[src/rtl/eros_pkg.sv]
// Shared types and default constants for the EROS on-chip RAM power sequencer.
package eros_pkg;

    localparam int unsigned DEF_IDLE_CYCLES   = 1024;
    localparam int unsigned DEF_ACK_TIMEOUT   = 64;
    localparam int unsigned DEF_SETTLE_CYCLES = 4;

    typedef enum logic [2:0] {
        PWR_ON       = 3'd0,
        PWR_DRAIN    = 3'd1,
        PWR_RET      = 3'd2,
        PWR_OFF_WAIT = 3'd3,
        PWR_OFF      = 3'd4,
        PWR_ON_WAIT  = 3'd5,
        PWR_SETTLE   = 3'd6
    } mem_pwr_state_e;

    // OBI: a request is transferred in the cycle where req && gnt; the requester
    // holds req and its payload stable until gnt. rvalid/rdata follow later, one per transfer.
    typedef struct packed {
        logic        req;
        logic        we;
        logic [3:0]  be;
        logic [31:0] addr;
        logic [31:0] wdata;
    } obi_req_t;

    typedef struct packed {
        logic        gnt;
        logic        rvalid;
        logic [31:0] rdata;
    } obi_resp_t;

endpackage

[src/rtl/eros_mem_pwr_bank_fsm.sv]
// One RAM bank's power sequencer: OBI gating, drain, retention/power-gate handshake.
// EROS_MEM_PWR_AUTO_EN compiles in the idle counter and auto power-down trigger.
module eros_mem_pwr_bank_fsm
    import eros_pkg::*;
#(
    parameter int unsigned IDLE_CYCLES   = DEF_IDLE_CYCLES,
    parameter int unsigned ACK_TIMEOUT   = DEF_ACK_TIMEOUT,
    parameter int unsigned SETTLE_CYCLES = DEF_SETTLE_CYCLES
) (
    input  logic       clk_i,
    input  logic       rst_ni,
    input  obi_req_t   bank_req_i,
    output obi_resp_t  bank_resp_o,
    output obi_req_t   mem_req_o,
    input  obi_resp_t  mem_resp_i,
    output logic       pwrgate_no,
    input  logic       pwrgate_ack_ni,
    output logic       set_retentive_no,
    input  logic       sleep_req_i,
    input  logic       retain_i,
`ifdef EROS_MEM_PWR_AUTO_EN
    input  logic       auto_en_i,
`endif
    input  logic       err_clr_i,
    output logic [2:0] state_o,
    output logic       err_o
);

    localparam int unsigned ACK_W = $clog2(ACK_TIMEOUT + 1);
    localparam int unsigned SET_W = $clog2(SETTLE_CYCLES + 1);
    localparam logic [ACK_W-1:0] ACK_MAX     = ACK_W'(ACK_TIMEOUT);
    localparam logic [ACK_W-1:0] ACK_LAST    = ACK_W'(ACK_TIMEOUT - 1);
    localparam logic [SET_W-1:0] SETTLE_LAST = SET_W'(SETTLE_CYCLES - 1);

    mem_pwr_state_e   state_q, state_d;
    logic [1:0]       outst_q;
    logic [ACK_W-1:0] ack_cnt_q;
    logic [SET_W-1:0] settle_cnt_q;
    logic             pwrgate_q, ret_q, err_q;
    logic             pass_en, accept, retire, trigger, in_ack_wait;

    assign pass_en     = (state_q == PWR_ON);
    assign in_ack_wait = (state_q == PWR_OFF_WAIT) || (state_q == PWR_ON_WAIT);

    // Only req and gnt are gated; responses to already-granted requests keep flowing while draining.
    always_comb begin
        mem_req_o       = bank_req_i;
        mem_req_o.req   = bank_req_i.req & pass_en;
        bank_resp_o     = mem_resp_i;
        bank_resp_o.gnt = mem_resp_i.gnt & pass_en;
    end

    assign accept = mem_req_o.req & mem_resp_i.gnt;
    assign retire = mem_resp_i.rvalid;

`ifdef EROS_MEM_PWR_AUTO_EN
    localparam int unsigned IDLE_W = $clog2(IDLE_CYCLES + 1);
    localparam logic [IDLE_W-1:0] IDLE_MAX = IDLE_W'(IDLE_CYCLES);
    logic [IDLE_W-1:0] idle_q;

    // Cleared outside ON so a freshly woken bank gets a full idle period.
    always_ff @(posedge clk_i) begin
        if (!rst_ni || !pass_en || bank_req_i.req) begin
            idle_q <= '0;
        end else if (idle_q != IDLE_MAX) begin
            idle_q <= idle_q + 1'b1;
        end
    end

    assign trigger = sleep_req_i | (auto_en_i & (idle_q == IDLE_MAX));
`else
    localparam int unsigned IDLE_CYCLES_UNUSED = IDLE_CYCLES;
    assign trigger = sleep_req_i;
`endif

    always_comb begin
        state_d = state_q;
        unique case (state_q)
            PWR_ON:       if (trigger && !bank_req_i.req) state_d = PWR_DRAIN;
            PWR_DRAIN: begin
                if (bank_req_i.req && !sleep_req_i) begin
                    state_d = PWR_ON;
                end else if (outst_q == 2'd0) begin
                    state_d = retain_i ? PWR_RET : PWR_OFF_WAIT;
                end
            end
            PWR_RET:      if (bank_req_i.req || !sleep_req_i) state_d = PWR_SETTLE;
            PWR_OFF_WAIT: if (!pwrgate_ack_ni) state_d = PWR_OFF;
            PWR_OFF:      if (bank_req_i.req || !sleep_req_i) state_d = PWR_ON_WAIT;
            PWR_ON_WAIT:  if (pwrgate_ack_ni) state_d = PWR_SETTLE;
            PWR_SETTLE:   if (settle_cnt_q == SETTLE_LAST) state_d = PWR_ON;
            default:      state_d = PWR_ON;
        endcase
    end

    always_ff @(posedge clk_i) begin
        if (!rst_ni) begin
            state_q      <= PWR_ON;
            pwrgate_q    <= 1'b1;
            ret_q        <= 1'b1;
            err_q        <= 1'b0;
            outst_q      <= 2'd0;
            ack_cnt_q    <= '0;
            settle_cnt_q <= '0;
        end else begin
            state_q   <= state_d;
            pwrgate_q <= !((state_d == PWR_OFF_WAIT) || (state_d == PWR_OFF));
            ret_q     <= (state_d != PWR_RET);

            if (accept && !retire) begin
                outst_q <= outst_q + 2'd1;
            end else if (retire && !accept) begin
                outst_q <= outst_q - 2'd1;
            end

            if (!in_ack_wait) begin
                ack_cnt_q <= '0;
            end else if (ack_cnt_q != ACK_MAX) begin
                ack_cnt_q <= ack_cnt_q + 1'b1;
            end

            settle_cnt_q <= (state_q == PWR_SETTLE) ? settle_cnt_q + 1'b1 : '0;

            // Setting on the last wait cycle beats a simultaneous clear.
            if (in_ack_wait && (ack_cnt_q == ACK_LAST)) begin
                err_q <= 1'b1;
            end else if (err_clr_i) begin
                err_q <= 1'b0;
            end
        end
    end

    assign pwrgate_no       = pwrgate_q;
    assign set_retentive_no = ret_q;
    assign state_o          = state_q;
    assign err_o            = err_q;

endmodule

[src/rtl/eros_mem_pwr_ctrl.sv]
// Per-bank power sequencer between the bus_system RAM ports and memory_sys.
// EROS_MEM_PWR_AUTO_EN enables idle auto power-down; otherwise auto_en_i is ignored.
module eros_mem_pwr_ctrl
    import eros_pkg::*;
#(
    parameter int unsigned N_BANKS       = 2,
    parameter int unsigned IDLE_CYCLES   = DEF_IDLE_CYCLES,
    parameter int unsigned ACK_TIMEOUT   = DEF_ACK_TIMEOUT,
    parameter int unsigned SETTLE_CYCLES = DEF_SETTLE_CYCLES
) (
    input  logic                        clk_i,
    input  logic                        rst_ni,
    input  obi_req_t  [N_BANKS-1:0]     bank_req_i,
    output obi_resp_t [N_BANKS-1:0]     bank_resp_o,
    output obi_req_t  [N_BANKS-1:0]     mem_req_o,
    input  obi_resp_t [N_BANKS-1:0]     mem_resp_i,
    output logic      [N_BANKS-1:0]     pwrgate_no,
    input  logic      [N_BANKS-1:0]     pwrgate_ack_ni,
    output logic      [N_BANKS-1:0]     set_retentive_no,
    input  logic      [N_BANKS-1:0]     sleep_req_i,
    input  logic      [N_BANKS-1:0]     retain_i,
    input  logic                        auto_en_i,
    input  logic      [N_BANKS-1:0]     err_clr_i,
    output logic      [N_BANKS-1:0][2:0] bank_state_o,
    output logic      [N_BANKS-1:0]     err_o
);

`ifndef EROS_MEM_PWR_AUTO_EN
    logic auto_en_unused;
    assign auto_en_unused = auto_en_i;
`endif

    for (genvar b = 0; b < N_BANKS; b++) begin : g_bank
        eros_mem_pwr_bank_fsm #(
            .IDLE_CYCLES  (IDLE_CYCLES),
            .ACK_TIMEOUT  (ACK_TIMEOUT),
            .SETTLE_CYCLES(SETTLE_CYCLES)
        ) u_bank_fsm (
            .clk_i           (clk_i),
            .rst_ni          (rst_ni),
            .bank_req_i      (bank_req_i[b]),
            .bank_resp_o     (bank_resp_o[b]),
            .mem_req_o       (mem_req_o[b]),
            .mem_resp_i      (mem_resp_i[b]),
            .pwrgate_no      (pwrgate_no[b]),
            .pwrgate_ack_ni  (pwrgate_ack_ni[b]),
            .set_retentive_no(set_retentive_no[b]),
            .sleep_req_i     (sleep_req_i[b]),
            .retain_i        (retain_i[b]),
`ifdef EROS_MEM_PWR_AUTO_EN
            .auto_en_i       (auto_en_i),
`endif
            .err_clr_i       (err_clr_i[b]),
            .state_o         (bank_state_o[b]),
            .err_o           (err_o[b])
        );
    end

endmodule
[config.mk]
export PLATFORM = ihp-sg13g2
export DESIGN_NAME = eros_mem_pwr_ctrl
export DESIGN_NICKNAME = d
export VERILOG_FILES = /design/src/rtl/eros_pkg.sv /design/src/rtl/eros_mem_pwr_bank_fsm.sv /design/src/rtl/eros_mem_pwr_ctrl.sv
export SDC_FILE = /design/constraint.sdc
export NUM_CORES = 1
export LEC_CHECK = 0
export ABC_AREA = 1
export BUFFER_PORTS_ARGS = -buffer_cell sg13g2_buf_2
export CAP_MARGIN = 40
export CORE_ASPECT_RATIO = 1.75
export CORE_MARGIN = 20
export CORE_UTILIZATION = 31
export DETAILED_ROUTE_END_ITERATION = 6
export GPL_ROUTABILITY_DRIVEN = 1
export MAX_ROUTING_LAYER = Metal4
export PLACE_DENSITY = 0.8
export SETUP_SLACK_MARGIN = 0.02
export SLEW_MARGIN = 25
export SYNTH_ARGS = -nofsm -noshare
export SYNTH_HDL_FRONTEND = slang
export SYNTH_SLANG_ARGS = --single-unit
[constraint.sdc]
create_clock -name clk_i -period 0.85 [get_ports clk_i]
set_input_delay 0.085 -clock clk_i [delete_from_list [all_inputs] [get_ports clk_i]]
set_output_delay 0.085 -clock clk_i [all_outputs]
set_load 0.1 [all_outputs]
[ihp-sg13g2_excerpts/config.mk]
# Excerpt of ihp-sg13g2/config.mk
# A value set with ?= is a default, which the design's own settings replace.
export DONT_USE_CELLS += \
sg13g2_lgcp_1 \
sg13g2_sighold \
sg13g2_slgcp_1 \
sg13g2_dfrbp_2
export MIN_ROUTING_LAYER    ?= Metal2
export MAX_ROUTING_LAYER    ?= Metal5
[ihp-sg13g2_excerpts/tech.lef]
# Excerpt of ihp-sg13g2/lef/sg13g2_tech.lef
LAYER Metal2
  TYPE ROUTING ;
  DIRECTION VERTICAL ;
  PITCH 0.48 ;
  WIDTH 0.20 ;
END Metal2
LAYER Metal3
  TYPE ROUTING ;
  DIRECTION HORIZONTAL ;
  PITCH 0.42 ;
  WIDTH 0.20 ;
END Metal3
LAYER Metal4
  TYPE ROUTING ;
  DIRECTION VERTICAL ;
  PITCH 0.48 ;
  WIDTH 0.20 ;
END Metal4
LAYER Metal5
  TYPE ROUTING ;
  DIRECTION HORIZONTAL ;
  PITCH 0.42 ;
  WIDTH 0.20 ;
END Metal5
# Excerpt of ihp-sg13g2/lef/sg13g2_stdcell.lef
SITE CoreSite
  CLASS CORE ;
  SIZE 0.48 BY 3.78 ;
END CoreSite
[ihp-sg13g2_excerpts/setRC.tcl]
# Excerpt of ihp-sg13g2/setRC.tcl
# Resistance in kohm and capacitance in pF, per um of wire. Final timing uses extracted values instead.
set_layer_rc -layer Metal2 -resistance 2.53519E-03 -capacitance 1.69121E-04
set_layer_rc -layer Metal3 -resistance 1.54329E-03 -capacitance 1.82832E-04
set_layer_rc -layer Metal4 -resistance 6.31424E-04 -capacitance 1.66454E-04
set_layer_rc -layer Metal5 -resistance 6.84051E-04 -capacitance 8.57431E-05
set_wire_rc -signal -resistance 2.07259E-03 -capacitance 1.73072E-04
set_wire_rc -clock -resistance 2.48603E-03 -capacitance 1.44812E-04
[ihp-sg13g2_excerpts/cells.lib]
/* Excerpt of the cell library that the flow read, with its values unchanged. It holds, for a
   selection of cell families, the type with the most total area after synthesis of the first run.
   Some cells of the worst setup path after layout of the first run are included. Some of that
   path's arcs have their delay table, with only the index points near the path's slews and loads.
   Of an arc's conditions, only those that set its delay on the path are kept. The other tables are
   samples, cut to their first index points. Other cells, attributes and tables are omitted. */
/* ihp-sg13g2/lib/sg13g2_stdcell_typ_1p20V_25C.lib */
library (sg13g2_stdcell_typ_1p20V_25C) {
  delay_model : table_lookup;
  capacitive_load_unit (1,pf);
  leakage_power_unit : "1pW";
  time_unit : "1ns";
  voltage_unit : "1V";
  nom_temperature : 25;
  nom_voltage : 1.2;
  operating_conditions (sg13g2_stdcell_typ_1p20V_25C) {
    process : 1;
    temperature : 25;
    voltage : 1.2;
  }
  lu_table_template (TIMING_DELAY_7x7ds1) {
    variable_1 : input_net_transition;
    variable_2 : total_output_net_capacitance;
  }
  power_lut_template (passive_POWER_7x1ds1) {
    variable_1 : input_transition_time;
  }
  cell (sg13g2_a21oi_1) {
    area : 9.072;
    pin (Y) {
      direction : "output";
      function : "!((A1*A2)+B1)";
      timing () {
        related_pin : "B1";
        timing_sense : negative_unate;
        timing_type : combinational;
        when : "(A1 * !A2)";
        cell_fall (TIMING_DELAY_7x7ds1) {
          index_1 ("0.0186, 0.0966");
          index_2 ("0.001, 0.0234, 0.039");
          values ( \
            "0.0222611, 0.0743531, 0.10908", \
            "0.0440485, 0.120523, 0.158282" \
          );
        }
      }
    }
    pin (A1) {
      direction : "input";
      capacitance : 0.00301392;
    }
    pin (A2) {
      direction : "input";
      capacitance : 0.00304949;
    }
    pin (B1) {
      direction : "input";
      capacitance : 0.00287829;
    }
  }
  cell (sg13g2_buf_1) {
    area : 7.2576;
    cell_leakage_power : 110.317;
    pin (X) {
      direction : "output";
      function : "A";
      timing () {
        related_pin : "A";
        timing_sense : positive_unate;
        timing_type : combinational;
        cell_rise (TIMING_DELAY_7x7ds1) {
          index_1 ("0.0186, 0.0966");
          index_2 ("0.001, 0.0234, 0.039");
          values ( \
            "0.0497009, 0.115315, 0.158891", \
            "0.0829743, 0.149228, 0.192875" \
          );
        }
        cell_fall (TIMING_DELAY_7x7ds1) {
          index_1 ("0.0966, 0.174");
          index_2 ("0.001, 0.0234");
          values ( \
            "0.0854813, 0.142136", \
            "0.105421, 0.163464" \
          );
        }
      }
    }
    pin (A) {
      direction : "input";
      capacitance : 0.00226339;
    }
  }
  cell (sg13g2_dfrbpq_1) {
    area : 48.9888;
    cell_leakage_power : 510.516;
    pin (Q) {
      direction : "output";
      function : "IQ";
    }
    pin (CLK) {
      direction : "input";
      capacitance : 0.00276968;
      internal_power () {
        rise_power (passive_POWER_7x1ds1) {
          index_1 ("0.0186, 0.0966");
          values ( \
            "0.0110468, 0.0106605" \
          );
        }
      }
    }
    pin (D) {
      direction : "input";
      capacitance : 0.00141962;
    }
    pin (RESET_B) {
      direction : "input";
      capacitance : 0.00508666;
    }
    ff (IQ,IQN) {
      clear : "RESET_B'";
      clocked_on : "CLK";
      next_state : "D";
    }
  }
  cell (sg13g2_dfrbpq_2) {
    area : 50.8032;
    pin (Q) {
      direction : "output";
      function : "IQ";
      timing () {
        related_pin : "CLK";
        timing_sense : non_unate;
        timing_type : rising_edge;
        cell_rise (TIMING_DELAY_7x7ds1) {
          index_1 ("0.0186, 0.0966, 0.174");
          index_2 ("0.001, 0.0468");
          values ( \
            "0.167479, 0.239245", \
            "0.205028, 0.276785", \
            "0.230715, 0.302456" \
          );
        }
      }
    }
    pin (CLK) {
      direction : "input";
      capacitance : 0.00277906;
    }
    pin (D) {
      direction : "input";
      capacitance : 0.00142328;
    }
    pin (RESET_B) {
      direction : "input";
      capacitance : 0.00513072;
    }
    ff (IQ,IQN) {
      clear : "RESET_B'";
      clocked_on : "CLK";
      next_state : "D";
    }
  }
  cell (sg13g2_inv_1) {
    area : 5.4432;
    cell_leakage_power : 63.0032;
    pin (Y) {
      direction : "output";
      function : "!(A)";
    }
    pin (A) {
      direction : "input";
      capacitance : 0.00286745;
    }
  }
  cell (sg13g2_nand2_1) {
    area : 7.2576;
    cell_leakage_power : 81.2456;
    pin (Y) {
      direction : "output";
      function : "!(A*B)";
    }
    pin (A) {
      direction : "input";
      capacitance : 0.00288593;
    }
    pin (B) {
      direction : "input";
      capacitance : 0.00297812;
    }
  }
  cell (sg13g2_nand2_2) {
    area : 10.8864;
    pin (Y) {
      direction : "output";
      function : "!(A*B)";
      timing () {
        related_pin : "A";
        timing_sense : negative_unate;
        timing_type : combinational;
        cell_fall (TIMING_DELAY_7x7ds1) {
          index_1 ("0.0186, 0.0966, 0.174");
          index_2 ("0.001, 0.0468, 0.078");
          values ( \
            "0.027759, 0.128487, 0.194985", \
            "0.0486642, 0.169885, 0.237191", \
            "0.0604594, 0.205843, 0.277278" \
          );
        }
      }
    }
    pin (A) {
      direction : "input";
      capacitance : 0.00559162;
    }
    pin (B) {
      direction : "input";
      capacitance : 0.00571313;
    }
  }
  cell (sg13g2_nand3_1) {
    area : 9.072;
    pin (Y) {
      direction : "output";
      function : "!(A*B*C)";
      timing () {
        related_pin : "A";
        timing_sense : negative_unate;
        timing_type : combinational;
        cell_fall (TIMING_DELAY_7x7ds1) {
          index_1 ("0.0186, 0.0966, 0.174");
          index_2 ("0.001, 0.0234");
          values ( \
            "0.0439296, 0.180243", \
            "0.0694206, 0.217081", \
            "0.0856332, 0.252329" \
          );
        }
      }
    }
    pin (A) {
      direction : "input";
      capacitance : 0.00287977;
    }
    pin (B) {
      direction : "input";
      capacitance : 0.00300949;
    }
    pin (C) {
      direction : "input";
      capacitance : 0.00297917;
    }
  }
  cell (sg13g2_nor2_1) {
    area : 7.2576;
    cell_leakage_power : 82.9235;
    pin (Y) {
      direction : "output";
      function : "!(A+B)";
    }
    pin (A) {
      direction : "input";
      capacitance : 0.00304068;
    }
    pin (B) {
      direction : "input";
      capacitance : 0.00291906;
    }
  }
  cell (sg13g2_nor2_2) {
    area : 10.8864;
    pin (Y) {
      direction : "output";
      function : "!(A+B)";
      timing () {
        related_pin : "B";
        timing_sense : negative_unate;
        timing_type : combinational;
        cell_rise (TIMING_DELAY_7x7ds1) {
          index_1 ("0.0186, 0.0966");
          index_2 ("0.001, 0.0234, 0.039");
          values ( \
            "0.0310609, 0.0993172, 0.144975", \
            "0.0515849, 0.133242, 0.179925" \
          );
        }
      }
    }
    pin (A) {
      direction : "input";
      capacitance : 0.00580332;
    }
    pin (B) {
      direction : "input";
      capacitance : 0.00560432;
    }
  }
}
=== Word level (Yosys, flattened, before mapping) ===
Cells that the tools add are included.

* Bits in registers: 36
* Input port bits: 219
* Output and inout bits: 220
* Word-level logic and storage cells: 118

* Add/subtract/negate cells: 8
* Eq/ne operators: 24
* Mux-type cells: 28
* Bitwise gates (word level): 6
* Reductions and logical operators: 38

{| class="wikitable"
|+ Operators with widths
! kind !! count
|-
| $mux 3 || 16
|-
| $pmux 3 s7 || 2
|-
| $eq 3x2->1 const B || 8
|-
| $eq 3x3->1 const B || 8
|-
| $add 7x1->7 const B || 2
|-
| $eq 7x6->1 const B || 2
|-
| $ne 7x7->1 const B || 2
|-
| $logic_and 1x1->1 || 10
|-
| $logic_not 1->1 || 10
|-
| $mux 2 || 4
|-
| $reduce_and 2->1 || 4
|-
| $reduce_bool 2->1 || 4
|-
| $add 3x1->3 const B || 2
|-
| $and 1x1->1 || 6
|-
| $eq 3x1->1 const B || 2
|-
| $logic_not 3->1 || 2
|-
| $logic_or 1x1->1 || 6
|-
| $mux 1 || 6
|-
| $ne 3x2->1 const B || 2
|-
| $add 2x1->2 const B || 2
|-
| $logic_not 2->1 || 2
|-
| $sub 2x1->2 const B || 2
|}

=== Depth between registers and ports, before layout ===
Gate-level depths: netlist of the first run.

* Depth after elaboration: 7
* Depth in mapped cells: 9
* Gate-level depth less buffers: 9

=== By module ===
From an unflattened synthesis of the first run, not the netlist that was laid out.

* Cells, all modules: 466
* Area total of the unflattened synthesis: 5,134.8 µm²

{| class="wikitable"
|+ By module, submodules not included
! module !! times used !! cells each !! area an instance (µm²) !! seq. area each (µm²)
|-
| eros_mem_pwr_bank_fsm || 2 || 233 || 2,567.4 || 881.8
|}

=== Worst setup path before layout of the first run ===
No wires, ideal clock.

* Kind: register to register
* Start point: reg g_bank[0].u_bank_fsm.state_q[0]
* End point: reg g_bank[0].u_bank_fsm.err_q
* Setup time: 0.129 ns
* Arrival: 1.073 ns
* Required time: 0.721 ns
* Path slack: -0.352 ns
* Stages on the path, launching flop included: 7
* Buffers on the path: 0
* Clock period less this slack: 1.202 ns
* Path through: dfrbpq_1 nand3_1 nand2_2 nand2_2 inv_1 nand3b_1 o21ai_1

* Longest elaborated chain between the ends: 4
* Elaborated cells on any way between the ends: 6
* Those cells by class: 2 x eq/ne; 1 x mux; 3 x reduce/logical

{| class="wikitable"
|+ RTL lines
! element !! RTL line !! text
|-
| start, declared || eros_mem_pwr_bank_fsm.sv:35 || <nowiki>mem_pwr_state_e state_q, state_d;</nowiki>
|-
| start signal, assigned || eros_mem_pwr_bank_fsm.sv:106 || <nowiki>state_q <= state_d;</nowiki>
|-
| $eq 3x2->1 or $eq 3x3->1 (tied branches) || eros_mem_pwr_bank_fsm.sv:43 || <nowiki>assign in_ack_wait = (state_q == PWR_OFF_WAIT) || (state_q == PWR_ON_WAIT);</nowiki>
|-
| $logic_or 1x1->1 * || eros_mem_pwr_bank_fsm.sv:43 ||
|-
| $logic_and 1x1->1 * || eros_mem_pwr_bank_fsm.sv:125 || <nowiki>if (in_ack_wait && (ack_cnt_q == ACK_LAST)) begin</nowiki>
|-
| $mux 1 or $reduce_bool 2->1 (tied branches) || -- ||
|-
| end signal, assigned || eros_mem_pwr_bank_fsm.sv:101 || <nowiki>err_q <= 1'b0;</nowiki>
|-
| end signal, assigned || eros_mem_pwr_bank_fsm.sv:126 || <nowiki>err_q <= 1'b1;</nowiki>
|-
| end signal, assigned || eros_mem_pwr_bank_fsm.sv:128 || <nowiki>err_q <= 1'b0;</nowiki>
|-
| end, declared || eros_mem_pwr_bank_fsm.sv:39 || <nowiki>logic pwrgate_q, ret_q, err_q;</nowiki>
|}

Mark *: on every way between the ends. The rest lies on a longest branch, timed or not.
A chain may end at the register's enable or synchronous reset.

=== Worst setup path after layout of the first run ===
* Start point: reg g_bank[1].u_bank_fsm.state_q[1]
* End point: reg g_bank[1].u_bank_fsm.pwrgate_q

* Longest elaborated chain between the ends: 6
* Elaborated cells on any way between the ends: 20
* Those cells by class: 8 x eq/ne; 9 x mux; 3 x reduce/logical

{| class="wikitable"
|+ RTL lines
! element !! RTL line !! text
|-
| start, declared || eros_mem_pwr_bank_fsm.sv:35 ||
|-
| start signal, assigned || eros_mem_pwr_bank_fsm.sv:106 ||
|-
| $mux 3 || eros_mem_pwr_bank_fsm.sv:83 || <nowiki>end else if (outst_q == 2'd0) begin</nowiki>
|-
| $mux 3 || eros_mem_pwr_bank_fsm.sv:81 || <nowiki>if (bank_req_i.req && !sleep_req_i) begin</nowiki>
|-
| $pmux 3 s7 * || eros_mem_pwr_bank_fsm.sv:78 || <nowiki>unique case (state_q)</nowiki>
|-
| $eq 3x2->1 or $eq 3x3->1 (tied branches) || eros_mem_pwr_bank_fsm.sv:107 || <nowiki>pwrgate_q <= !((state_d == PWR_OFF_WAIT) || (state_d == PWR_OFF));</nowiki>
|-
| $logic_or 1x1->1 * || eros_mem_pwr_bank_fsm.sv:107 ||
|-
| $logic_not 1->1 * || eros_mem_pwr_bank_fsm.sv:107 ||
|-
| end signal, assigned || eros_mem_pwr_bank_fsm.sv:107 ||
|-
| end, declared || eros_mem_pwr_bank_fsm.sv:39 ||
|}

Marked as above.

=== Cells and area after synthesis of the first run, for the excerpt's cell types ===
{| class="wikitable"
|+ Instances and area
! cell type !! count !! area of all instances (µm²)
|-
| dfrbpq_1 || 36 || 1,763.6
|-
| buf_1 || 211 || 1,531.4
|-
| nand2_1 || 46 || 333.8
|-
| nand3_1 || 28 || 254.0
|-
| nor2_1 || 31 || 225.0
|-
| inv_1 || 30 || 163.3
|-
| a21oi_1 || 9 || 81.6
|-
| nand2_2 || 6 || 65.3
|-
| nor2_2 || 5 || 54.4
|-
| other types (14) || 58 || 586.1
|-
| all cells || 460 || 5,058.5
|}

=== Slew, load and delay along the final worst setup path of the first run ===
Extracted parasitics: loads include the wires, and delays are computed at the effective capacitance, not at the whole load.

* Kind: register to register
* Launch clock arrival: 0.1685 ns

{| class="wikitable"
|+ Arc by arc
! cell type !! pins !! transitions !! wire delay to the input (ns) !! slew at the input (ns) !! fanout !! load (pF) !! arc delay (ns)
|-
| dfrbpq_2 || CLK -> Q || rise -> rise || 0.0000 || 0.0276 || 5 || 0.0282 || 0.2142
|-
| buf_1 || A -> X || rise -> rise || 0.0002 || 0.0683 || 1 || 0.0062 || 0.0862
|-
| nand3_1 || A -> Y || rise -> fall || 0.0001 || 0.0359 || 3 || 0.0152 || 0.1373
|-
| buf_1 || A -> X || fall -> fall || 0.0001 || 0.1445 || 1 || 0.0067 || 0.1123
|-
| nor2_2 || B -> Y || fall -> rise || 0.0001 || 0.0336 || 1 || 0.0067 || 0.0529
|-
| a21oi_1 || B1 -> Y || rise -> fall || 0.0001 || 0.0465 || 1 || 0.0072 || 0.0468
|-
| nand2_2 || A -> Y || fall -> rise || 0.0000 || 0.0649 || 2 || 0.0135 || 0.0533
|-
| nand2_2 || A -> Y || rise -> fall || 0.0001 || 0.0457 || 1 || 0.0040 || 0.0420
|-
| nand2_1 || B -> Y || fall -> rise || 0.0000 || 0.0328 || 1 || 0.0045 || 0.0416
|-
| nand2_1 || B -> Y || rise -> fall || 0.0001 || 0.0335 || 1 || 0.0032 || 0.0491
|}

* Arrival: 1.0049 ns
* Required time: 0.9008 ns
* Path slack: -0.1042 ns

==> results of run 1 <==
cells in the final DEF (no fill, tap or decap), drive strengths merged:
master,synthesis,layout
nor2,36,36
nand3,28,28
tiehi,1,36
and3,1,1
buf,211,124
nand2,52,52
nand2b,9,9
nand4,2,2
nor2b,5,5
nand3b,4,4
nor3,16,16
xnor2,6,6
and2,3,3
o21ai,5,5
a21oi,9,9
dfrbpq,36,36
nor4,1,1
inv,35,39
logic make-up (layout without fill, tap and decap cells):
family | Yosys count | count (layout) | share of synthesized area (%)
xor+xnor | 6 | 6 | 1.72
flops | 36 | 36 | 34.9
simple gates | 157 | 157 | 26.4
compound gates | 14 | 14 | 2.51
other cells | 1 | 36 | 0.143
buf+inv | 246 | 163 | 34.4
sequential cells by signal (all words and copies together), names as in the netlist:
signal and cells:
g_bank.u_bank_fsm.ack_cnt_q 14, g_bank.u_bank_fsm.err_o 2, g_bank.u_bank_fsm.outst_q 4, g_bank.u_bank_fsm.pwrgate_no 2, g_bank.u_bank_fsm.set_retentive_no 2, g_bank.u_bank_fsm.settle_cnt_q 6, g_bank.u_bank_fsm.state_o 6
synthesized netlist by cell type:
cell      number  share of area, %
nand2_2        6               1.3
a21oi_1        9               1.6
nand2_1       46               6.6
nand4_1        2              0.43
xnor2_1        6               1.7
inv_4          2              0.43
and2_1         3              0.54
and3_1         1              0.25
inv_1         30               3.2
nor4_1         1              0.22
tiehi          1              0.14
nor3_2         1              0.32
nor2_1        31               4.4
nand2b_1       9               1.6
nor2_2         5               1.1
buf_1        211                30
nor2b_1        5              0.90
o21ai_1        5              0.90
dfrbpq_1      36                35
nand3b_1       4               1.0
nand3_1       28               5.0
inv_2          3              0.43
nor3_1        15               2.7
critical path: stages, from the launching register on:
cell	delay, ns
dfrbpq_2	0.21
buf_1	0.09
nand3_1	0.14
buf_1	0.11
nor2_2	0.05
a21oi_1	0.05
nand2_2	0.05
nand2_2	0.04
nand2_1	0.04
nand2_1	0.05
stage by stage:
stage                     TNS (ns)  utilization [%]  instance area [um^2]  power, mW  setup slack (ns)
after detailed placement    -0.576             29.3                  4570       3.51           -0.0787
after floorplan              -2.13                -                  5370       5.03            -0.122
after global routing         -4.17             34.7                  5410       5.19            -0.192
after global placement      -0.221             29.3                  4570       3.49           -0.0568
final                        -1.68             34.7                  5410       4.99            -0.104
after CTS                   -0.926             33.0                  5140       4.94           -0.0854
area by class of cell:
class	count	share of cell area [%]
Inverter	35	4.19
Clock buffer	12	4.32
Sequential cell	36	32.9
Multi-Input combinational cell	177	32.6
Timing Repair Buffer	112	20.8
Clock inverter	4	0.402
Tie cell	36	4.83
final timing paths:
check	from	slack (ns)	to	depth (start not counted)
worst max-delay path	g_bank[1].u_bank_fsm.state_o[1]	-0.10	g_bank[1].u_bank_fsm.pwrgate_no	9
worst min register to register	g_bank[1].u_bank_fsm.ack_cnt_q[6]	0.30	g_bank[1].u_bank_fsm.ack_cnt_q[6]	2
worst max register to register	g_bank[1].u_bank_fsm.state_o[1]	-0.10	g_bank[1].u_bank_fsm.pwrgate_no	9
worst min-delay path	err_clr_i[1]	0.12	g_bank[1].u_bank_fsm.err_o	3
metal layers:
| metal | GRT usage [%] | vias to the layer above | part of all wire, % |
|---|---|---|---|
| Metal4 | 4.29 | 0 | 17 |
| Metal5 | - | - | 0 |
| Metal3 | 4.99 | 240 | 32 |
| Metal2 | 11.8 | 976 | 51 |
| Metal1 | - | 1117 | - |
where the power goes:
part           internal (mW)  total [mW]  switching (mW)
Clock                  0.830        1.30           0.471
Sequential              2.41        2.47          0.0560
Combinational          0.475        1.22           0.745
Total                   3.72        4.99            1.27
timing repair:
action                     4_1_cts  5_1_grt
gates resized for setup         38       33
setup endpoints to repair       30       44
pin swaps                       27       21
setup buffers                   16       18
==> metrics.yaml, run 1 <==
floorplan:
  taps: 0
  die_h_um: 209
  initial_core_util_pct: 32.4
  core_um2: 15600
  die_area_um2: 28500
  io_pins: 439
  fp.dieW_um: 137
  fp-row-count: 43
cells_and_area:
  seqCellArea_um2: 1780
  synthToLayoutAreaGrowth_pct: 6.99
  fillers: 1032
  nNetsFinal: 626
  multi_input_area_um2: 1770
  instances_no_fill: 412
  drive_gt1_share_pct: 32.0
  n_antenna_cell: 0
logic_synthesis:
  ys_seq_area_share_pct: 34.9
  ys_warn_count: 1
  ys_types: 23
  syn_inst: 460
  avgSynthCellArea_um2: 11.0
  ys_seq_elements: 36
  syn_area_um2: 5060
critical_path:
  worstPathMaxFanout: 5
  crit_type: "reg2reg"
  start_kind: "register"
  worstSetupEndpointType: "register"
  cp.arrival_ns: 1.00
  crit_required_ns: 0.90
sta:
  timing.fmax_mhz: 1050
  drv_fanout: 0
  min_period_ns: 0.954
  rsz0062_at_grt: "true"
  fin_skew_ns: 0.00332
  finalWorstSetupSlack_ns: -0.104
  fin_crit_sh_pct: 112
  maxSlewHeadroom_pct: 91.2
  hold_viol: 0
  finalSetupViolations: 32
  slew_viol_final: 0
  worstMarginPinSlew_ns: 0.221
  whs_ns: 0.118
drt:
  num_vias: 2333
  ant_nets: 0
  vias_per_cell: 5.66
  wl_metal2_um: 5490
  metal3_wirelength_um: 3370
  drtIter0Drc: 103
  drc: 0
  dr.pass1.iters: 4
  drt-total-wl_um: 10700
  wire_per_inst_um: 25.9
  wl_metal4_um: 1810
run_status:
  outcome: "finished with violations"
  violations: "setup timing"
clocking:
  hold_buffers: 0
  root_buffer: "buf_8"
  numClockSinks: 36
  cts_tree: "built"
  clock_latency_ns: 0.17
  htreeDepth: 3
  clock_path_buffers: 2
  numCtsBuffers: 9
  clk_pin_slew_ns: 0.03
global_route:
  grt_pass1_vias: 2236
  grt_max_degree: 9
  antenna_found_initial: 0
  grt.total_usage_pct: 6.88
  grt_pass1_wl_um: 15200
  grt_overflow: 0
placement:
  gp_congestion: 0.611
  dp_hpwl_um: 8410
  dpl.cell_count: 364
  io_buffers: 33
min_path:
  hold_path.class: "in2reg"
pwr:
  p_leak_nw: 668
  cellPowerDensity_nw_per_um2: 922
  worst_ir_drop_vdd_mv: 5.58
job:
  cap_violations: 0
Note: power is estimated with default switching activity, not from simulation.
==> inputs of run 2 (changes only) <==
--- a/config.mk
+++ b/config.mk
@@ -6,15 +6,13 @@
 export NUM_CORES = 1
 export LEC_CHECK = 0
 export ABC_AREA = 1
-export BUFFER_PORTS_ARGS = -buffer_cell sg13g2_buf_2
 export CAP_MARGIN = 40
-export CORE_ASPECT_RATIO = 1.75
-export CORE_MARGIN = 20
-export CORE_UTILIZATION = 31
+export CORE_AREA = 20 20 129 132
 export DETAILED_ROUTE_END_ITERATION = 6
+export DIE_AREA = 0 0 149 152
+export DONT_BUFFER_PORTS = 1
 export GPL_ROUTABILITY_DRIVEN = 1
 export MAX_ROUTING_LAYER = Metal4
-export PLACE_DENSITY = 0.8
 export SETUP_SLACK_MARGIN = 0.02
 export SLEW_MARGIN = 25
 export SYNTH_ARGS = -nofsm -noshare
==> run 2 against run 1 <==
Register-to-register slack got worse by 0.03 ns. Non-clock buffer count fell by 32. Final cell count fell by 7.8%. Design area fell by 3.0%. Global-route usage rose by 0.49 points. Largest cell class unchanged. The flow still finishes with violations (setup timing).
==> metrics.yaml, run 2 (same netlist as run 1, synthesis figures left out) <==
cells_and_area:
  largest_register_ffs: 14
  instances_no_fill: 380
  top_register: "g_bank.u_bank_fsm.ack_cnt_q"
  synthToLayoutAreaGrowth_pct: 3.80
  drive_gt1_share_pct: 30.0
  layout_commonest_cell: "buf_1"
  n_antenna_cell: 0
  final_cell_mix: "buf_1, nand2_1, tiehi"
  fillers: 723
  nNetsFinal: 594
  finish.utilization_pct: 45.7
clocking:
  clk_pin_slew_ns: 0.04
  numCtsBuffers: 9
  root_buffer: "buf_4"
  clock_latency_ns: 0.22
  cts_tree: "built"
  clock_path_buffers: 2
  numClockSinks: 36
  htreeDepth: 3
run_status:
  outcome: "finished with violations"
  violations: "setup timing"
drt:
  wl_metal4_um: 775
  dr.pass1.iters: 4
  ant_nets: 0
  wire_per_inst_um: 25.1
  drt-total-wl_um: 9520
  metal3_wirelength_um: 3920
  wl_metal2_um: 4830
  drtIter0Drc: 114
  num_vias: 2148
  drc: 0
  vias_per_cell: 5.65
pwr:
  seqPwrFrac_pct: 53.7
  p_leak_nw: 418
  p_int_mw: 3.39
  power.share.combinational_pct: 27.5
  cellPowerDensity_nw_per_um2: 874
  p_clk_share_pct: 18.8
  swShare_pct: 26.2
  worst_ir_drop_vdd_mv: 10.0
  fin_total_pwr_mw: 4.59
  p_sw_mw: 1.20
floorplan:
  die_h_um: 152
  taps: 0
  core_um2: 11500
  fp-row-count: 28
  initial_core_util_pct: 44.1
  io_pins: 439
  die_area_um2: 22600
  fp.dieW_um: 149
sta:
  worstMarginPinSlew_ns: 0.224
  drv_fanout: 0
  timing.fmax_mhz: 1010
  finalWorstSetupSlack_ns: -0.136
  fin_tns_setup_ns: -2.91
  fin_crit_sh_pct: 116
  finalSetupViolations: 35
  slew_viol_final: 0
  hold_viol: 0
  rsz0062_at_grt: "true"
  maxSlewHeadroom_pct: 91.0
  whs_ns: 0.00806
  fin_skew_ns: 0.00545
  min_period_ns: 0.986
placement:
  dp_hpwl_um: 6820
  io_buffers: 0
  dpl.cell_count: 334
  gp_congestion: 0.631
critical_path:
  worstPathMaxFanout: 5
  crit_type: "reg2reg"
  worstSetupEndpointType: "register"
  cp.arrival_ns: 1.09
  crit_required_ns: 0.95
  start_kind: "register"
job:
  cap_violations: 0
global_route:
  grt_overflow: 0
  grt_max_degree: 9
  grt_pass1_wl_um: 13500
  grt.total_usage_pct: 7.38
  grt_pass1_vias: 2177
  antenna_found_initial: 0
min_path:
  hold_path.class: "in2reg"
[run 2: changes by cell type in the layout (fill, tap and decap cells not counted), sizes merged]
cell / change
dlygate4sd3: +2
buf: -34
[run 2: metal layers]
layer   share of wire [%]  up-vias  track usage [%]
Metal5                  0        -                -
Metal4                8.1        0             2.17
Metal3                 41      133             8.25
Metal2                 51      967             11.5
Metal1                  -     1048                -
[run 2: worst paths after layout]
| kind | cells after the start | start | slack, ns | to |
|---|---|---|---|---|
| max | 8 | g_bank[0].u_bank_fsm.state_o[2] | -0.14 | g_bank[0].u_bank_fsm.ack_cnt_q[0] |
| max reg2reg | 8 | g_bank[0].u_bank_fsm.state_o[2] | -0.14 | g_bank[0].u_bank_fsm.ack_cnt_q[0] |
| min | 2 | err_clr_i[0] | 0.008 | g_bank[0].u_bank_fsm.err_o |
| min reg2reg | 2 | g_bank[0].u_bank_fsm.ack_cnt_q[3] | 0.30 | g_bank[0].u_bank_fsm.ack_cnt_q[3] |
[run 2: critical path: stages (launching register included)]
cell and delay (ns):
dfrbpq_2 0.23, buf_8 0.09, nand3_1 0.14, nand2_2 0.07, nand2_2 0.08, inv_4 0.04, o21ai_1 0.08, buf_1 0.09
nor2_1 0.04
[run 2: metrics by stage]
step	area (um^2)	setup WS, ns
after floorplan	5370	-0.122
after global placement	4410	-0.0143
after detailed placement	4410	-0.0696
after CTS	4880	-0.0998
after global routing	5250	-0.212
final	5250	-0.136
[run 2: power by group through the flow]
| stage | sequential, mW | clock, mW | combinational (mW) |
|---|---|---|---|
| after global placement | 2.49 | 0 | 0.975 |
| final | 2.47 | 0.861 | 1.26 |
| after CTS | 2.46 | 0.899 | 1.10 |
| after global routing | 2.47 | 0.970 | 1.34 |
| after floorplan | 2.61 | 0 | 2.42 |
| after detailed placement | 2.50 | 0 | 0.990 |
[run 2: area by class of cell]
type	instances	area, um^2	share of cell area (%)
clock buffer	12	152	2.90
timing repair buffer	80	1050	20.0
inverter	35	232	4.42
tie	36	261	4.98
sequential	36	1770	33.8
multi-input combinational	177	1760	33.5
clock inverter	4	21.8	0.415
[run 2: what timing repair did]
| item | in CTS | in global routing |
|---|---|---|
| setup buffers | 19 | 11 |
| hold endpoints to repair | 9 | 0 |
| gates resized for setup | 25 | 46 |
| hold buffers | 2 | 0 |
| pin swaps | 11 | 26 |
| setup endpoints to repair | 28 | 43 |
==> inputs of run 3 (changes only) <==
--- a/config.mk
+++ b/config.mk
@@ -7,9 +7,10 @@
 export LEC_CHECK = 0
 export ABC_AREA = 1
 export CAP_MARGIN = 40
-export CORE_AREA = 20 20 129 132
+export CORE_ASPECT_RATIO = 1.75
+export CORE_MARGIN = 20
+export CORE_UTILIZATION = 35
 export DETAILED_ROUTE_END_ITERATION = 6
-export DIE_AREA = 0 0 149 152
 export DONT_BUFFER_PORTS = 1
 export GPL_ROUTABILITY_DRIVEN = 1
 export MAX_ROUTING_LAYER = Metal4
==> constraint.sdc (replaced) <==
create_clock -name clk_i -period 1 [get_ports clk_i]
set_input_delay 0.1 -clock clk_i [delete_from_list [all_inputs] [get_ports clk_i]]
set_output_delay 0.1 -clock clk_i [all_outputs]
set_load 0.1 [all_outputs]
==> run 3 against run 2 <==
The flow now finishes without violations. Highest routed layer unchanged. Global-route usage increased by 0.85 points. Clock power rose by 29%. Total power shrank 14%.
==> metrics.yaml, run 3 (same netlist as run 1, synthesis figures left out) <==
floorplan:
  fp.dieW_um: 131
  core_um2: 14100
  io_pins: 439
  fp-row-count: 41
  die_h_um: 199
  initial_core_util_pct: 36.0
  die_area_um2: 26000
  taps: 0
clocking:
  root_buffer: "buf_8"
  hold_buffers: 0
  cts_tree: "built"
  htreeDepth: 3
  clock_path_buffers: 2
  clock_latency_ns: 0.17
  clk_pin_slew_ns: 0.03
  numCtsBuffers: 9
  numClockSinks: 36
critical_path:
  regToRegSetupSlack_ns: 0.08
  worstRegToRegCells: 10
  crit_type: "reg2reg"
  worstSetupEndpointType: "register"
  worstPathMaxFanout: 6
  crit_start: "g_bank[0].u_bank_fsm.state_o[2]"
  start_kind: "register"
  worstReg2RegStart: "g_bank[0].u_bank_fsm.state_o[2]"
  cp.arrival_ns: 0.97
  cp-endpoint: "g_bank[0].u_bank_fsm.pwrgate_no"
  crit_required_ns: 1.05
  regToRegEndpoint: "g_bank[0].u_bank_fsm.pwrgate_no"
pwr:
  cellPowerDensity_nw_per_um2: 894
  p_leak_nw: 617
  worst_ir_drop_vdd_mv: 5.78
sta:
  rsz0062_at_grt: "true"
  fin_crit_sh_pct: 92.5
  timing.fmax_mhz: 1080
  worstMarginPinSlew_ns: 0.425
  min_period_ns: 0.925
  whs_ns: 0.0184
  hold_viol: 0
  fin_skew_ns: 0.00203
  finalSetupViolations: 0
  maxSlewHeadroom_pct: 83.0
  drv_fanout: 0
  slew_viol_final: 0
  finalWorstSetupSlack_ns: 0.0754
cells_and_area:
  final_cell_mix: "nand2_1, tiehi, inv_1"
  drive_gt1_share_pct: 17.5
  synthToLayoutAreaGrowth_pct: -13.0
  fillers: 964
  largest_register_ffs: 14
  n_antenna_cell: 0
  nNetsFinal: 546
  top_register: "g_bank.u_bank_fsm.ack_cnt_q"
  layout_commonest_cell: "nand2_1"
  instances_no_fill: 332
placement:
  dp_hpwl_um: 9140
  dp_worst_setup_slack_ns: 0.0673
  io_buffers: 0
  dpl.cell_count: 301
  gp_congestion: 0.599
drt:
  vias_per_cell: 6.00
  metal3_wirelength_um: 4250
  drtIter0Drc: 118
  wl_metal2_um: 5220
  dr.pass1.iters: 4
  ant_nets: 0
  num_vias: 1992
  wl_metal4_um: 1970
  drc: 0
  drt-total-wl_um: 11400
  wire_per_inst_um: 34.5
run_status:
  outcome: "finished clean"
global_route:
  grt_max_degree: 11
  grt_pass1_vias: 1920
  grt_overflow: 0
  grt_pass1_wl_um: 15700
  antenna_found_initial: 0
  grt.total_usage_pct: 8.22
job:
  cap_violations: 0
min_path:
  hold_path.class: "in2reg"
==> run 3: layout make-up <==
cell class                 count  area [um^2]  share of cell area, %
sequential                    36         1780                   40.4
multi-input combinational    177         1580                   35.9
timing repair buffer          32          316                   7.17
tie                           36          261                   5.94
clock buffer                  12          234                   5.32
inverter                      35          212                   4.82
clock inverter                 4         21.8                  0.495
==> run 3: repair_timing <==
action | CTS | global route
gates resized for setup | 0 | 8
endpoints found under the setup margin | 0 | 10
setup buffers | 0 | 15
==> run 3: per-stage QoR <==
| stage | cell area (um^2) | setup TNS (ns) | power (mW) | util (%) |
|---|---|---|---|---|
| after floorplan | 5330 | 0 | 4.26 | - |
| after global placement | 4010 | 0 | 2.82 | 28.5 |
| after detailed placement | 4010 | 0 | 2.83 | 28.5 |
| after CTS | 4270 | 0 | 3.95 | 30.3 |
| after global routing | 4400 | -0.00450 | 4.10 | 31.3 |
| final | 4400 | 0 | 3.94 | 31.3 |
==> run 3: metal layers <==
layer | up-vias | part of all wire [%] | global-route usage [%]
Metal1 | 952 | - | -
Metal2 | 840 | 46 | 12.5
Metal3 | 200 | 37 | 7.55
Metal4 | 0 | 17 | 4.83
Metal5 | - | 0 | -
==> run 3: worst min path at each step <==
| stage | from | endpoint | slack [ns] | cells past startpoint |
|---|---|---|---|---|
| 6_report | rst_ni | g_bank[1].u_bank_fsm.outst_q[1] | 0.02 | 2 |
| 5_1_grt | rst_ni | g_bank[1].u_bank_fsm.outst_q[1] | 0.01 | 2 |
| 4_1_cts | rst_ni | g_bank[1].u_bank_fsm.outst_q[1] | 0.02 | 2 |
| 3_5_place_dp | mem_resp_i[17] | bank_resp_o[17] | 0.20 | 0 |
| 3_3_place_gp | rst_ni | g_bank[1].u_bank_fsm.outst_q[1] | 0.20 | 2 |
| 2_1_floorplan | err_clr_i[1] | g_bank[1].u_bank_fsm.err_o | 0.23 | 2 |
==> run 3: worst max-delay path, cell delays in order (launching register included) <==
cell and delay [ns]:
dfrbpq_2 0.22, inv_4 0.05, nand3_1 0.06, buf_1 0.09, nand2_1 0.05, nand2_1 0.05
nand2_1 0.05, nor2b_1 0.08, nand2_1 0.06, nand2_1 0.04, nand2_1 0.06
==> run 3: report_power, final <==
| group | switching (mW) | total (mW) | internal (mW) |
|---|---|---|---|
| Combinational | 0.455 | 0.666 | 0.211 |
| Clock | 0.402 | 1.11 | 0.705 |
| Sequential | 0.109 | 2.16 | 2.05 |
| Total | 0.966 | 3.94 | 2.97 |
